`config.mk`:
```
export PLATFORM = ihp-sg13g2
export DESIGN_NAME = seq_mult_deser
export DESIGN_NICKNAME = d
export VERILOG_FILES = /design/src/rtl/seq_mult_pkg.sv /design/src/rtl/seq_sign_ext.sv /design/src/rtl/seq_mult_deser.sv
export SDC_FILE = /design/constraint.sdc
export NUM_CORES = 1
export LEC_CHECK = 0
export BUFFER_PORTS_ARGS = -buffer_cell sg13g2_buf_1
export CAP_MARGIN = 20
export CORE_ASPECT_RATIO = 1.5
export CORE_MARGIN = 20
export CORE_UTILIZATION = 45
export DETAILED_ROUTE_END_ITERATION = 12
export PLACE_DENSITY = 0.68
export SYNTH_ARGS = -nofsm -noshare
export SYNTH_HDL_FRONTEND = slang
export SYNTH_HIERARCHICAL = 1
export SYNTH_SLANG_ARGS = --single-unit
```
`constraint.sdc`:
```
create_clock -name clk -period 2.5 [get_ports clk]
set_clock_uncertainty 0.15 [all_clocks]
set_input_delay 0.375 -clock clk [delete_from_list [all_inputs] [get_ports clk]]
set_output_delay 0.375 -clock clk [all_outputs]
set_load 0.02 [all_outputs]
```
`src/rtl/seq_mult_pkg.sv`:
```
// seq_mult_pkg: state encoding and sizing helpers shared by the multiplier control and collector
package seq_mult_pkg;
  typedef enum logic [1:0] {IDLE, COLLECT, HOLD} state_t;
  function automatic int cnt_width(input int max_width, input int p);
    return $clog2(2 * max_width / p) + 1;
  endfunction
endpackage

```
`src/rtl/seq_sign_ext.sv`:
```
// seq_sign_ext: replicate din[msb] into every bit above msb when enabled, else pass through
module seq_sign_ext #(
  parameter int N  = 32,
  parameter int IW = $clog2(N)
) (
  input  logic [N-1:0]  din,
  input  logic [IW-1:0] msb,
  input  logic          en,
  output logic [N-1:0]  dout
);
  // bits above the dynamic sign position take the sign bit, the rest are untouched
  always_comb begin
    for (int i = 0; i < N; i++) dout[i] = (en && i > int'(msb)) ? din[msb] : din[i];
  end
endmodule

```
`src/rtl/seq_mult_deser.sv`:
```
// seq_mult_deser: collects LSD-first product digits into a full-width, optionally sign-extended result
module seq_mult_deser
  import seq_mult_pkg::*;
#(
  parameter int P         = 2,
  parameter int MAX_WIDTH = 16
) (
  input  logic                            clk,
  input  logic                            rst_n,
  input  logic                            start,
  input  logic [$clog2(MAX_WIDTH/P)+1:0]  bitSize,
  input  logic                            signed_mode,
  input  logic                            digit_valid,
  input  logic [P-1:0]                    digit,
  input  logic                            prod_ready,
  output logic [2*MAX_WIDTH-1:0]          product,
  output logic                            prod_valid,
  output logic                            busy,
  output logic                            overrun
);
  localparam int N    = 2 * MAX_WIDTH;
  localparam int DMAX = MAX_WIDTH / P;
  localparam int CW   = cnt_width(MAX_WIDTH, P);
  localparam int IW   = $clog2(N);
  localparam int BW   = $clog2(MAX_WIDTH / P) + 2;
  state_t         state_q, state_d;
  logic [CW-1:0]  cnt_q, cnt_d, ndig_q, ndig_d, ndig_new;
  logic           sgn_q, sgn_d;
  logic [N-1:0]   product_q, product_d, prod_ins, prod_ext;
  logic           prod_valid_q, prod_valid_d, busy_q, busy_d, overrun_q, overrun_d;
  logic [BW-1:0]  bs_eff;
  logic [IW-1:0]  msb;
  logic           last;
  assign bs_eff   = (bitSize == '0 || bitSize > BW'(DMAX)) ? BW'(DMAX) : bitSize;
  assign ndig_new = CW'(2 * bs_eff);
  assign last     = (cnt_q == ndig_q - 1'b1);
  assign msb      = IW'(P * ndig_q - 1);
  // current product with the incoming digit dropped into its slot
  always_comb begin
    prod_ins = product_q;
    prod_ins[P*cnt_q +: P] = digit;
  end
  seq_sign_ext #(.N(N), .IW(IW)) u_sign_ext (
    .din  (prod_ins),
    .msb  (msb),
    .en   (sgn_q),
    .dout (prod_ext)
  );
  // next state: start wins everywhere, digits fill in COLLECT, stray digits flag overrun
  always_comb begin
    state_d   = state_q;
    cnt_d     = cnt_q;
    ndig_d    = ndig_q;
    sgn_d     = sgn_q;
    product_d = product_q;
    overrun_d = overrun_q;
    if (start) begin
      state_d   = COLLECT;
      cnt_d     = '0;
      ndig_d    = ndig_new;
      sgn_d     = signed_mode;
      product_d = '0;
      overrun_d = 1'b0;
    end else if (state_q == COLLECT) begin
      if (digit_valid) begin
        cnt_d     = cnt_q + 1'b1;
        product_d = last ? prod_ext : prod_ins;
        state_d   = last ? HOLD : COLLECT;
      end
    end else begin
      overrun_d = overrun_q | digit_valid;
      state_d   = (state_q == HOLD && prod_ready) ? IDLE : state_q;
    end
    prod_valid_d = (state_d == HOLD);
    busy_d       = (state_d == COLLECT);
  end
  // all state and outputs registered, cleared asynchronously
  always_ff @(posedge clk or negedge rst_n) begin
    if (!rst_n) begin
      state_q      <= IDLE;
      cnt_q        <= '0;
      ndig_q       <= '0;
      sgn_q        <= 1'b0;
      product_q    <= '0;
      prod_valid_q <= 1'b0;
      busy_q       <= 1'b0;
      overrun_q    <= 1'b0;
    end else begin
      state_q      <= state_d;
      cnt_q        <= cnt_d;
      ndig_q       <= ndig_d;
      sgn_q        <= sgn_d;
      product_q    <= product_d;
      prod_valid_q <= prod_valid_d;
      busy_q       <= busy_d;
      overrun_q    <= overrun_d;
    end
  end
  assign product    = product_q;
  assign prod_valid = prod_valid_q;
  assign busy       = busy_q;
  assign overrun    = overrun_q;
endmodule

```
`ihp-sg13g2_excerpts/config.mk`:
```
# Some lines of ihp-sg13g2/config.mk
# The design's config.mk overrides what is set with ?=.
export DONT_USE_CELLS += \
sg13g2_lgcp_1 \
sg13g2_sighold \
sg13g2_slgcp_1 \
sg13g2_dfrbp_2
export IO_PLACER_V ?= Metal2
export IO_PLACER_H ?= Metal3
export MIN_ROUTING_LAYER    ?= Metal2
export MAX_ROUTING_LAYER    ?= Metal5
```
`ihp-sg13g2_excerpts/tech.lef`:
```
# Some lines of ihp-sg13g2/lef/sg13g2_tech.lef
LAYER Metal1
  TYPE ROUTING ;
  DIRECTION HORIZONTAL ;
  PITCH 0.42 ;
  WIDTH 0.16 ;
END Metal1
LAYER Metal2
  TYPE ROUTING ;
  DIRECTION VERTICAL ;
  PITCH 0.48 ;
  WIDTH 0.20 ;
END Metal2
LAYER Metal3
  TYPE ROUTING ;
  DIRECTION HORIZONTAL ;
  PITCH 0.42 ;
  WIDTH 0.20 ;
END Metal3
LAYER Metal4
  TYPE ROUTING ;
  DIRECTION VERTICAL ;
  PITCH 0.48 ;
  WIDTH 0.20 ;
END Metal4
LAYER Metal5
  TYPE ROUTING ;
  DIRECTION HORIZONTAL ;
  PITCH 0.42 ;
  WIDTH 0.20 ;
END Metal5
# Some lines of ihp-sg13g2/lef/sg13g2_stdcell.lef
SITE CoreSite
  CLASS CORE ;
  SIZE 0.48 BY 3.78 ;
END CoreSite
```
`ihp-sg13g2_excerpts/setRC.tcl`:
```
# Some lines of ihp-sg13g2/setRC.tcl
# Resistance in kohm and capacitance in pF, per um of wire. Final timing uses extracted values instead.
set_layer_rc -layer Metal2 -resistance 2.53519E-03 -capacitance 1.69121E-04
set_layer_rc -layer Metal3 -resistance 1.54329E-03 -capacitance 1.82832E-04
set_layer_rc -layer Metal4 -resistance 6.31424E-04 -capacitance 1.66454E-04
set_layer_rc -layer Metal5 -resistance 6.84051E-04 -capacitance 8.57431E-05
set_wire_rc -signal -resistance 2.07259E-03 -capacitance 1.73072E-04
set_wire_rc -clock -resistance 2.48603E-03 -capacitance 1.44812E-04
```
`ihp-sg13g2_excerpts/cells.lib`:
```
/* An excerpt, not the whole library; the values are those that the flow read. Cells: for some kinds
   of gate, the type with the most total area after synthesis. It also covers part of the worst
   setup path after layout. Some of that path's arcs have their delay table, in full. Everything
   else is left out. */
/* ihp-sg13g2/lib/sg13g2_stdcell_typ_1p20V_25C.lib */
library (sg13g2_stdcell_typ_1p20V_25C) {
  delay_model : table_lookup;
  capacitive_load_unit (1,pf);
  leakage_power_unit : "1pW";
  time_unit : "1ns";
  voltage_unit : "1V";
  nom_temperature : 25;
  nom_voltage : 1.2;
  operating_conditions (sg13g2_stdcell_typ_1p20V_25C) {
    process : 1;
    temperature : 25;
    voltage : 1.2;
  }
  lu_table_template (TIMING_DELAY_7x7ds1) {
    variable_1 : input_net_transition;
    variable_2 : total_output_net_capacitance;
  }
  cell (sg13g2_dfrbpq_1) {
    area : 48.9888;
    cell_leakage_power : 510.516;
    pin (Q) {
      direction : "output";
      function : "IQ";
      timing () {
        related_pin : "CLK";
        timing_sense : non_unate;
        timing_type : rising_edge;
        cell_rise (TIMING_DELAY_7x7ds1) {
          index_1 ("0.0186, 0.0966, 0.174, 0.3294, 0.6408, 1.263, 2.5074");
          index_2 ("0.001, 0.0234, 0.039, 0.0648, 0.108, 0.18, 0.3");
          values ( \
            "0.156312, 0.221556, 0.264872, 0.336742, 0.456284, 0.655461, 0.98727", \
            "0.193883, 0.259702, 0.303134, 0.374646, 0.494267, 0.693571, 1.02603", \
            "0.219552, 0.28525, 0.328671, 0.400172, 0.519756, 0.718981, 1.05283", \
            "0.258003, 0.323679, 0.367198, 0.438686, 0.558207, 0.75734, 1.0894", \
            "0.313349, 0.378983, 0.422406, 0.494019, 0.613563, 0.812697, 1.14462", \
            "0.389671, 0.455303, 0.498808, 0.570266, 0.689911, 0.889149, 1.22102", \
            "0.492522, 0.55849, 0.601935, 0.673454, 0.793027, 0.992345, 1.32417" \
          );
        }
      }
    }
    pin (CLK) {
      direction : "input";
      capacitance : 0.00276968;
    }
    pin (D) {
      direction : "input";
      capacitance : 0.00141962;
    }
    pin (RESET_B) {
      direction : "input";
      capacitance : 0.00508666;
    }
    ff (IQ,IQN) {
      clear : "RESET_B'";
      clocked_on : "CLK";
      next_state : "D";
    }
  }
  cell (sg13g2_mux2_1) {
    area : 18.144;
    cell_leakage_power : 246.339;
    pin (X) {
      direction : "output";
      function : "(!S*A0)+(S*A1)";
    }
    pin (A0) {
      direction : "input";
      capacitance : 0.00278055;
    }
    pin (A1) {
      direction : "input";
      capacitance : 0.00288461;
    }
    pin (S) {
      direction : "input";
      capacitance : 0.00505031;
    }
  }
  cell (sg13g2_mux4_1) {
    area : 38.1024;
    pin (X) {
      direction : "output";
      function : "(A0*(!S0*!S1))+(A1*(S0*!S1))+(A2*(!S0*S1))+(A3*(S0*S1))";
      timing () {
        related_pin : "A2";
        timing_sense : positive_unate;
        timing_type : combinational;
        cell_fall (TIMING_DELAY_7x7ds1) {
          index_1 ("0.0186, 0.0966, 0.174, 0.3294, 0.6408, 1.263, 2.5074");
          index_2 ("0.001, 0.0234, 0.039, 0.0648, 0.108, 0.18, 0.3");
          values ( \
            "0.169884, 0.250933, 0.290518, 0.351305, 0.448405, 0.608069, 0.873406", \
            "0.201829, 0.282889, 0.322916, 0.383259, 0.48058, 0.640507, 0.905618", \
            "0.227137, 0.308401, 0.348543, 0.40936, 0.506572, 0.666273, 0.931593", \
            "0.26871, 0.352597, 0.393311, 0.454309, 0.551826, 0.71173, 0.977068", \
            "0.330393, 0.419352, 0.461079, 0.523465, 0.621845, 0.782009, 1.04729", \
            "0.414134, 0.513587, 0.557748, 0.622727, 0.72157, 0.882173, 1.14754", \
            "0.521825, 0.639629, 0.688975, 0.756961, 0.860346, 1.02188, 1.28795" \
          );
        }
      }
    }
    pin (A0) {
      direction : "input";
      capacitance : 0.0027824;
    }
    pin (A1) {
      direction : "input";
      capacitance : 0.00275974;
    }
    pin (A2) {
      direction : "input";
      capacitance : 0.00278105;
    }
    pin (A3) {
      direction : "input";
      capacitance : 0.00284281;
    }
    pin (S0) {
      direction : "input";
      capacitance : 0.00824878;
    }
    pin (S1) {
      direction : "input";
      capacitance : 0.00501805;
    }
  }
  cell (sg13g2_nand2_1) {
    area : 7.2576;
    cell_leakage_power : 81.2456;
    pin (Y) {
      direction : "output";
      function : "!(A*B)";
    }
    pin (A) {
      direction : "input";
      capacitance : 0.00288593;
    }
    pin (B) {
      direction : "input";
      capacitance : 0.00297812;
    }
  }
  cell (sg13g2_o21ai_1) {
    area : 9.072;
    cell_leakage_power : 126.64;
    pin (Y) {
      direction : "output";
      function : "!((A1+A2)*B1)";
    }
    pin (A1) {
      direction : "input";
      capacitance : 0.00337155;
    }
    pin (A2) {
      direction : "input";
      capacitance : 0.0033406;
    }
    pin (B1) {
      direction : "input";
      capacitance : 0.00320963;
    }
  }
}
```
=== Word level (Yosys, flattened, before mapping) ===
Index checks and enable logic that the tools add are counted.

* Flip-flop bits (word level): 47

* Add/subtract/negate cells: 4
* Magnitude comparators: 33
* Equal/unequal tests: 6
* Shift-type cells: 2
* Multiplexer cells: 49
* Bitwise operators: 1
* Reductions and logical operators: 37

{| class="wikitable"
|+ Operator list
! kind !! number
|-
| 32-bit two-way mux || 4
|-
| 5-bit greater-than comparator, first input constant || 16
|-
| 4-bit by 5-bit greater-than comparator with 1-bit output, first input constant || 8
|-
| 1-bit two-way mux || 34
|-
| 6-bit negation with 34-bit output || 1
|-
| 2-bit by 34-bit variable shift with 32-bit output, first input constant || 1
|-
| 2-bit by 34-bit variable part select with 32-bit output || 1
|-
| 32-bit bitwise mux || 1
|-
| 1-bit logical AND || 32
|-
| 3-bit by 5-bit greater-than comparator with 1-bit output, first input constant || 4
|-
| 5-bit two-way mux || 3
|-
| 2-bit by 5-bit greater-than comparator with 1-bit output, first input constant || 2
|-
| 2-bit two-way mux || 5
|-
| 5-bit by 1-bit subtractor with 5-bit output, second input constant || 2
|-
| 5-bit by 6-bit less-than comparator with 1-bit output, second input constant || 1
|-
| 5-bit by 1-bit adder with 5-bit output, second input constant || 1
|-
| 1-bit binary-select mux with 5-bit select || 1
|-
| 5-bit == test || 1
|-
| 1-bit by 5-bit greater-than comparator with 1-bit output, first input constant || 1
|-
| 5-bit by 4-bit greater-than comparator with 1-bit output, second input constant || 1
|-
| 5-bit logical NOT || 1
|-
| 2-bit by 1-bit == test with 1-bit output, second input constant || 2
|-
| 2-bit == test, second input constant || 2
|-
| 4-bit two-way mux || 1
|-
| 5 further kinds || 6
|}

=== Depth between registers and ports, before layout ===
* Depth in word-level cells: 10
* Depth in mapped cells: 13
* Depth with buffers taken out: 11

=== Cells and area by module ===
The synthesis kept the hierarchy.

{| class="wikitable"
|+ By module, submodules not included
! module !! instances !! cells an instance !! area each (um^2) !! seq. area each (um^2)
|-
| seq_mult_deser || 1 || 337 || 5269.6 || 2302.5
|-
| seq_sign_ext || 1 || 122 || 1662.0 || 0.0
|}

=== Worst setup path after synthesis ===
Ideal clock, no wire load.

* Path kind: register to register
* From: reg cnt_q[2]
* To: reg product_q[10], in the netlist product[10]
* Library setup time: 123 ps
* Arrival: 1843 ps
* Data required time: 2227 ps
* Slack: 384 ps
* Cell stages (with the launch flop): 12
* Buffers on the path: 2
* Period minus slack after synthesis: 2116 ps
* Cells stage by stage: dfrbpq_1 buf_1 nand3b_1 nor2_1 mux2_1 mux2_1 mux4_1 mux4_1 buf_4 mux2_1 a22oi_1 o21ai_1

* Longest elaborated chain between the ends: 10

{| class="wikitable"
|+ RTL lines
! item !! RTL line !! RTL
|-
| start: declaration || seq_mult_deser.sv:27 || <nowiki>logic [CW-1:0] cnt_q, cnt_d, ndig_q, ndig_d, ndig_new;</nowiki>
|-
| start signal: assignment || seq_mult_deser.sv:90 || <nowiki>cnt_q <= cnt_d;</nowiki>
|-
| 6-bit negation with 34-bit output * || seq_mult_deser.sv:41 || <nowiki>prod_ins[P*cnt_q +: P] = digit;</nowiki>
|-
| 2-bit by 34-bit variable part select with 32-bit output or 2-bit by 34-bit variable shift with 32-bit output (tied branches) || seq_mult_deser.sv:41 ||
|-
| 32-bit bitwise mux * || seq_mult_deser.sv:41 ||
|-
| via prod_ins[31] || seq_mult_deser.sv:29 || <nowiki>logic [N-1:0] product_q, product_d, prod_ins, prod_ext;</nowiki>
|-
| 1-bit binary-select mux with 5-bit select * || seq_sign_ext.sv:13 || <nowiki>for (int i = 0; i < N; i++) dout[i] = (en && i > int'(msb)) ? din[msb] : din[i];</nowiki>
|-
| 1-bit two-way mux (implied by the code) * || seq_sign_ext.sv:13 ||
|-
| 1-bit two-way mux * || seq_sign_ext.sv:13 ||
|-
| via prod_ext[10] || seq_mult_deser.sv:29 ||
|-
| 32-bit two-way mux * || seq_mult_deser.sv:67 || <nowiki>product_d = last ? prod_ext : prod_ins;</nowiki>
|-
| 32-bit two-way mux * || seq_mult_deser.sv:65 || <nowiki>if (digit_valid) begin</nowiki>
|-
| 32-bit two-way mux * || seq_mult_deser.sv:64 || <nowiki>end else if (state_q == COLLECT) begin</nowiki>
|-
| 32-bit two-way mux * || seq_mult_deser.sv:57 || <nowiki>if (start) begin</nowiki>
|-
| end signal: assignment || seq_mult_deser.sv:93 || <nowiki>product_q <= product_d;</nowiki>
|-
| end: declaration || seq_mult_deser.sv:29 ||
|}

Mark *: on every way through the listed nets, which the timed path passes. The rest lies on a longest branch. The select of a mux whose other input is x is not followed.
A chain may end at the register's enable or synchronous reset.

=== Worst setup path in the final report ===
* From: reg cnt_q[2]
* To: reg product_q[25], in the netlist product[25]

The elaborated chain is that of the path after synthesis.

=== Cells and area after synthesis, for the excerpt's cell types ===
{| class="wikitable"
|+ Cells by type
! cell type !! number !! area of all instances (um^2)
|-
| dfrbpq_1 || 47 || 2302.5
|-
| mux2_1 || 70 || 1270.1
|-
| o21ai_1 || 70 || 635.0
|-
| nand2_1 || 56 || 406.4
|-
| mux4_1 || 5 || 190.5
|-
| types not in the excerpt (29) || 211 || 2127.0
|-
| all cells || 459 || 6931.6
|}

=== Cell delays on the worst setup path of the routed design ===
Extracted parasitics: loads include the wires, and delays are computed at the effective capacitance, not at the whole load.

* Path kind: register to register
* Clock arrival at the launching flip-flop: 0.1739 ns

{| class="wikitable"
|+ Arc by arc
! cell type !! arc !! transitions !! input wire delay (ns) !! slew at the input (ns) !! fanout !! load (pF) !! arc delay (ns)
|-
| dfrbpq_1 || CLK->Q || rise->rise || 0.0000 || 0.0284 || 7 || 0.0384 || 0.2676
|-
| nand3b_1 || B->Y || rise->fall || 0.0006 || 0.1606 || 4 || 0.0195 || 0.2243
|-
| nor3_2 || C->Y || fall->rise || 0.0002 || 0.1931 || 5 || 0.0327 || 0.2479
|-
| mux2_1 || S->X || rise->fall || 0.0008 || 0.2480 || 2 || 0.0078 || 0.2278
|-
| mux2_1 || A1->X || fall->fall || 0.0001 || 0.0482 || 1 || 0.0068 || 0.1283
|-
| mux4_1 || A2->X || fall->fall || 0.0001 || 0.0447 || 1 || 0.0057 || 0.1977
|-
| mux4_1 || A2->X || fall->fall || 0.0001 || 0.0470 || 5 || 0.0192 || 0.2472
|-
| buf_4 || A->X || fall->fall || 0.0001 || 0.0952 || 8 || 0.0337 || 0.1220
|-
| buf_1 || A->X || fall->fall || 0.0006 || 0.0410 || 4 || 0.0167 || 0.1010
|-
| mux2_1 || A0->X || fall->fall || 0.0001 || 0.0602 || 1 || 0.0068 || 0.1335
|-
| a22oi_1 || A1->Y || fall->rise || 0.0001 || 0.0456 || 1 || 0.0051 || 0.0881
|-
| o21ai_1 || B1->Y || rise->fall || 0.0000 || 0.1028 || 1 || 0.0030 || 0.0622
|}

* Arrival: 2.2245 ns
* Data required time: 2.4025 ns
* Slack: 0.1781 ns

==> reports/qor.yml <==
floorplan:
  start_util_pct: 46.7
  io_pins: 48
  dieWidth_um: 141
  row_count: 39
  n_tap_cell: 0
  die-area_sq_um: 27100
  coreArea_sq_um: 14900
  die_y_um: 192
cells_and_area:
  nets: 556
  insertedDiodeCount: 0
  nFillCells: 920
  area_growth_pct: 9.11
  drive_above_1_share_pct: 3.69
  multiInputGateArea_sq_um: 4140
  final_cells: 542
  seqCellArea_sq_um: 2300
sta:
  hold_violations: 0
  rsz0062_at_grt: "false"
  min_period_over_period_pct: 92.9
  drv_slew: 0
  relSlewSlack_pct: 87.1
  finalSetupViolations: 0
  drv_fanout: 0
  timing.fmax_ghz: 0.431
  tns_ns: 0
  worst_pin_slew_ns: 0.323
  period_needed_ns: 2.32
grt:
  grt_pass1_wl_um: 23800
  grt_pass1_vias: 3537
  grt_use_total_pct: 7.90
  antenna_found_initial: 0
  grt_max_degree: 15
  overflow: 0
clocking:
  ctsResizeCount: 0
  cts.clk_slew.worst_paths_ns: 0.03
  hold_buffers: 0
  htreeDepth: 3
  cts-root-buf: "buf_8"
  clk_path_buf_depth: 2
  clock-sinks: 47
  clock_latency_ns: 0.18
  post-cts-setup-buffer-count: 0
  cts_buffers: 9
  cts_tree: "built"
synth:
  synth_compound_area_share_pct: 17.0
  ys.warnings.count: 4
  synth.cell_area_sq_um: 6930
  synthCells: 459
  synth_cell_types: 34
  synthXorXnorAreaFrac_pct: 2.09
  avgSynthCellArea_sq_um: 15.1
  ys_seq_area_share_pct: 33.2
  muxShareOfSynthArea_pct: 21.1
  ys_ff_latch: 47
  yosys.area_share.simple_pct: 19.5
  synth_comb_area_leader: "multiplexers"
setup_path:
  path_common_cell: "mux2_1"
  startpoint_type: "flip-flop"
  setup.worst_path.end_class: "flip-flop"
  worst-path-buf-inv: 2
  cpPeakStageDelay_ns: 0.27
  slowest_stage: "dfrbpq_1"
  cp_cell_sequence: "nand3b_1 > nor3_2 > mux2_1 > mux2_1 > mux4_1 > mux4_1 > buf_4 > buf_1 > mux2_1 > a22oi_1 > o21ai_1"
  path_class: "reg -> reg"
  crit_required_ns: 2.40
  critPathArrivalTime_ns: 2.22
  crit_family: "multiplexers"
  worst-path-max-fanout: 8
power:
  vdd_drop_max_uv: 2730
  p_leak_nw: 479
  powerDensity_nw_per_um2: 235
drt:
  wl_metal4_um: 1080
  vias: 3772
  drt_pass1_iterations: 5
  routedWlPerCell_um: 28.9
  drt_iter0_markers: 275
  wl_um: 15600
  avgViaCountPerCell: 6.96
  metal2_length_um: 8540
  route.detailed.drc: 0
  antenna_left: 0
  dr_wl_metal3_um: 6000
placed_design:
  post-place-cells: 532
  port_buffers: 47
  post-dp-hpwl_um: 12700
  gp_congestion: 0.516
run_status:
  outcome: "finished, final reports clean"
job:
  maxCapViolCount: 0
worst_hold_path:
  hp-class: "reg -> reg"
==> stage by stage <==
stage	power (mW)	utilization [%]	hold slack, ns	setup WS, ns	instance area [sq um]
after global routing	1.84	50.9	0.165	0.0874	7560
after floorplan	1.26	-	0.149	0.384	6960
after CTS	1.78	50.9	0.147	0.216	7560
after global placement	1.32	49.4	0.122	0.279	7350
after detailed placement	1.33	49.4	0.138	0.221	7350
final	1.78	50.9	0.139	0.178	7560
==> routing by layer <==
metal,GRT usage (%),part of all wire (%),vias up
Metal3,10.6,38,169
Metal4,0.138,6.9,6
Metal2,22.3,55,1758
Metal1,-,-,1839
Metal5,0,0.14,-
==> kinds of logic after synthesis <==
kind of cell,after synthesis
buffers and inverters,54
other,1
xor gates and xnor gates,10
AOI/OAI and AO/OA,120
muxes,75
DFF,47
and+or+nand+nor,152
==> cells in the mapped netlist <==
cell       n  area [sq um]
dfrbpq_1  47          2300
mux4_1     5           191
nand2b_1  17           154
or2_1      5          45.4
a221oi_1   3          43.5
buf_2      4          36.3
nand3_1    8          72.6
nor4_2     1          21.8
nor3_2     7           114
and3_1     1          12.7
o21ai_1   70           635
and2_1     5          45.4
nor3_1     4          36.3
xor2_1     3          43.5
nand4_1    5          54.4
buf_1     24           174
nor2_1    26           189
or4_1      1          14.5
inv_1     16          87.1
buf_8      5           118
nor2b_1    5          45.4
nor4_1     1          10.9
xnor2_1    7           102
nor2_2     1          10.9
a21oi_1   10          90.7
and4_1     1          14.5
nand2_1   56           406
or3_1      3          38.1
buf_4      5          72.6
tiehi      1          7.26
a21o_1     4          50.8
a22oi_1   33           358
mux2_1    70          1270
nand3b_1   5          63.5
==> flip-flops by register name, indices dropped and copies added (netlist names) <==
| register | flops |
|---|---|
| product | 32 |
| busy | 1 |
| prod_valid | 1 |
| cnt_q | 5 |
| overrun | 1 |
| sgn_q | 1 |
| state_q | 2 |
| ndig_q | 4 |
==> report_power, final <==
part	internal, mW	total [mW]	switching, mW
Clock	0.265	0.449	0.184
Combinational	0.110	0.273	0.162
Sequential	1.04	1.05	0.0130
==> worst min-delay path: stages, from the launching register on <==
cell	delay [ns]
dfrbpq_1	0.18
a21oi_1	0.05
nor2_1	0.03
==> placed cells by master, fill, tap and decap left out <==
cell type / netlist / layout
nand4_1: 5 / 5
nor3_2: 7 / 7
a221oi_1: 3 / 3
a21oi_1: 10 / 10
a22oi_1: 33 / 33
nor3_1: 4 / 4
buf_1: 24 / 105
o21ai_1: 70 / 70
xnor2_1: 7 / 7
tiehi: 1 / 5
a21o_1: 4 / 4
or4_1: 1 / 1
nor4_2: 1 / 1
and3_1: 1 / 1
mux4_1: 5 / 5
nand2_1: 56 / 56
mux2_1: 70 / 70
nand3_1: 8 / 8
nand3b_1: 5 / 5
or3_1: 3 / 3
dfrbpq_1: 47 / 47
and2_1: 5 / 5
xor2_1: 3 / 3
nor4_1: 1 / 1
and4_1: 1 / 1
inv_1: 16 / 17
nand2b_1: 17 / 17
or2_1: 5 / 5
nor2b_1: 5 / 5
buf_4: 5 / 1
nor2_2: 1 / 1
buf_8: 5 / 9
nor2_1: 26 / 26
buf_2: 4 / 1
==> path summary, 6_finish.rpt <==
check | cells after the start | slack (ns) | from | endpoint
max | 11 | 0.18 | cnt_q[2] | product[25]
min | 2 | 0.14 | overrun | overrun
max reg2reg | 11 | 0.18 | cnt_q[2] | product[25]
min reg2reg | 2 | 0.14 | overrun | overrun
max in group asynchronous | 3 | 1.31 | rst_n | product[8]
min in group asynchronous | 1 | 0.38 | rst_n | product[28]
==> area by class of cell <==
type                    count  share of cell area [%]
tie cells                   5                   0.480
inverters                  16                    1.15
repair buffers            107                    10.4
clock buffers               9                    2.81
clock inverters             1                  0.0720
multi-input cells         357                    54.7
flip-flops and latches     47                    30.4
Power figures use the tool's default switching activity.
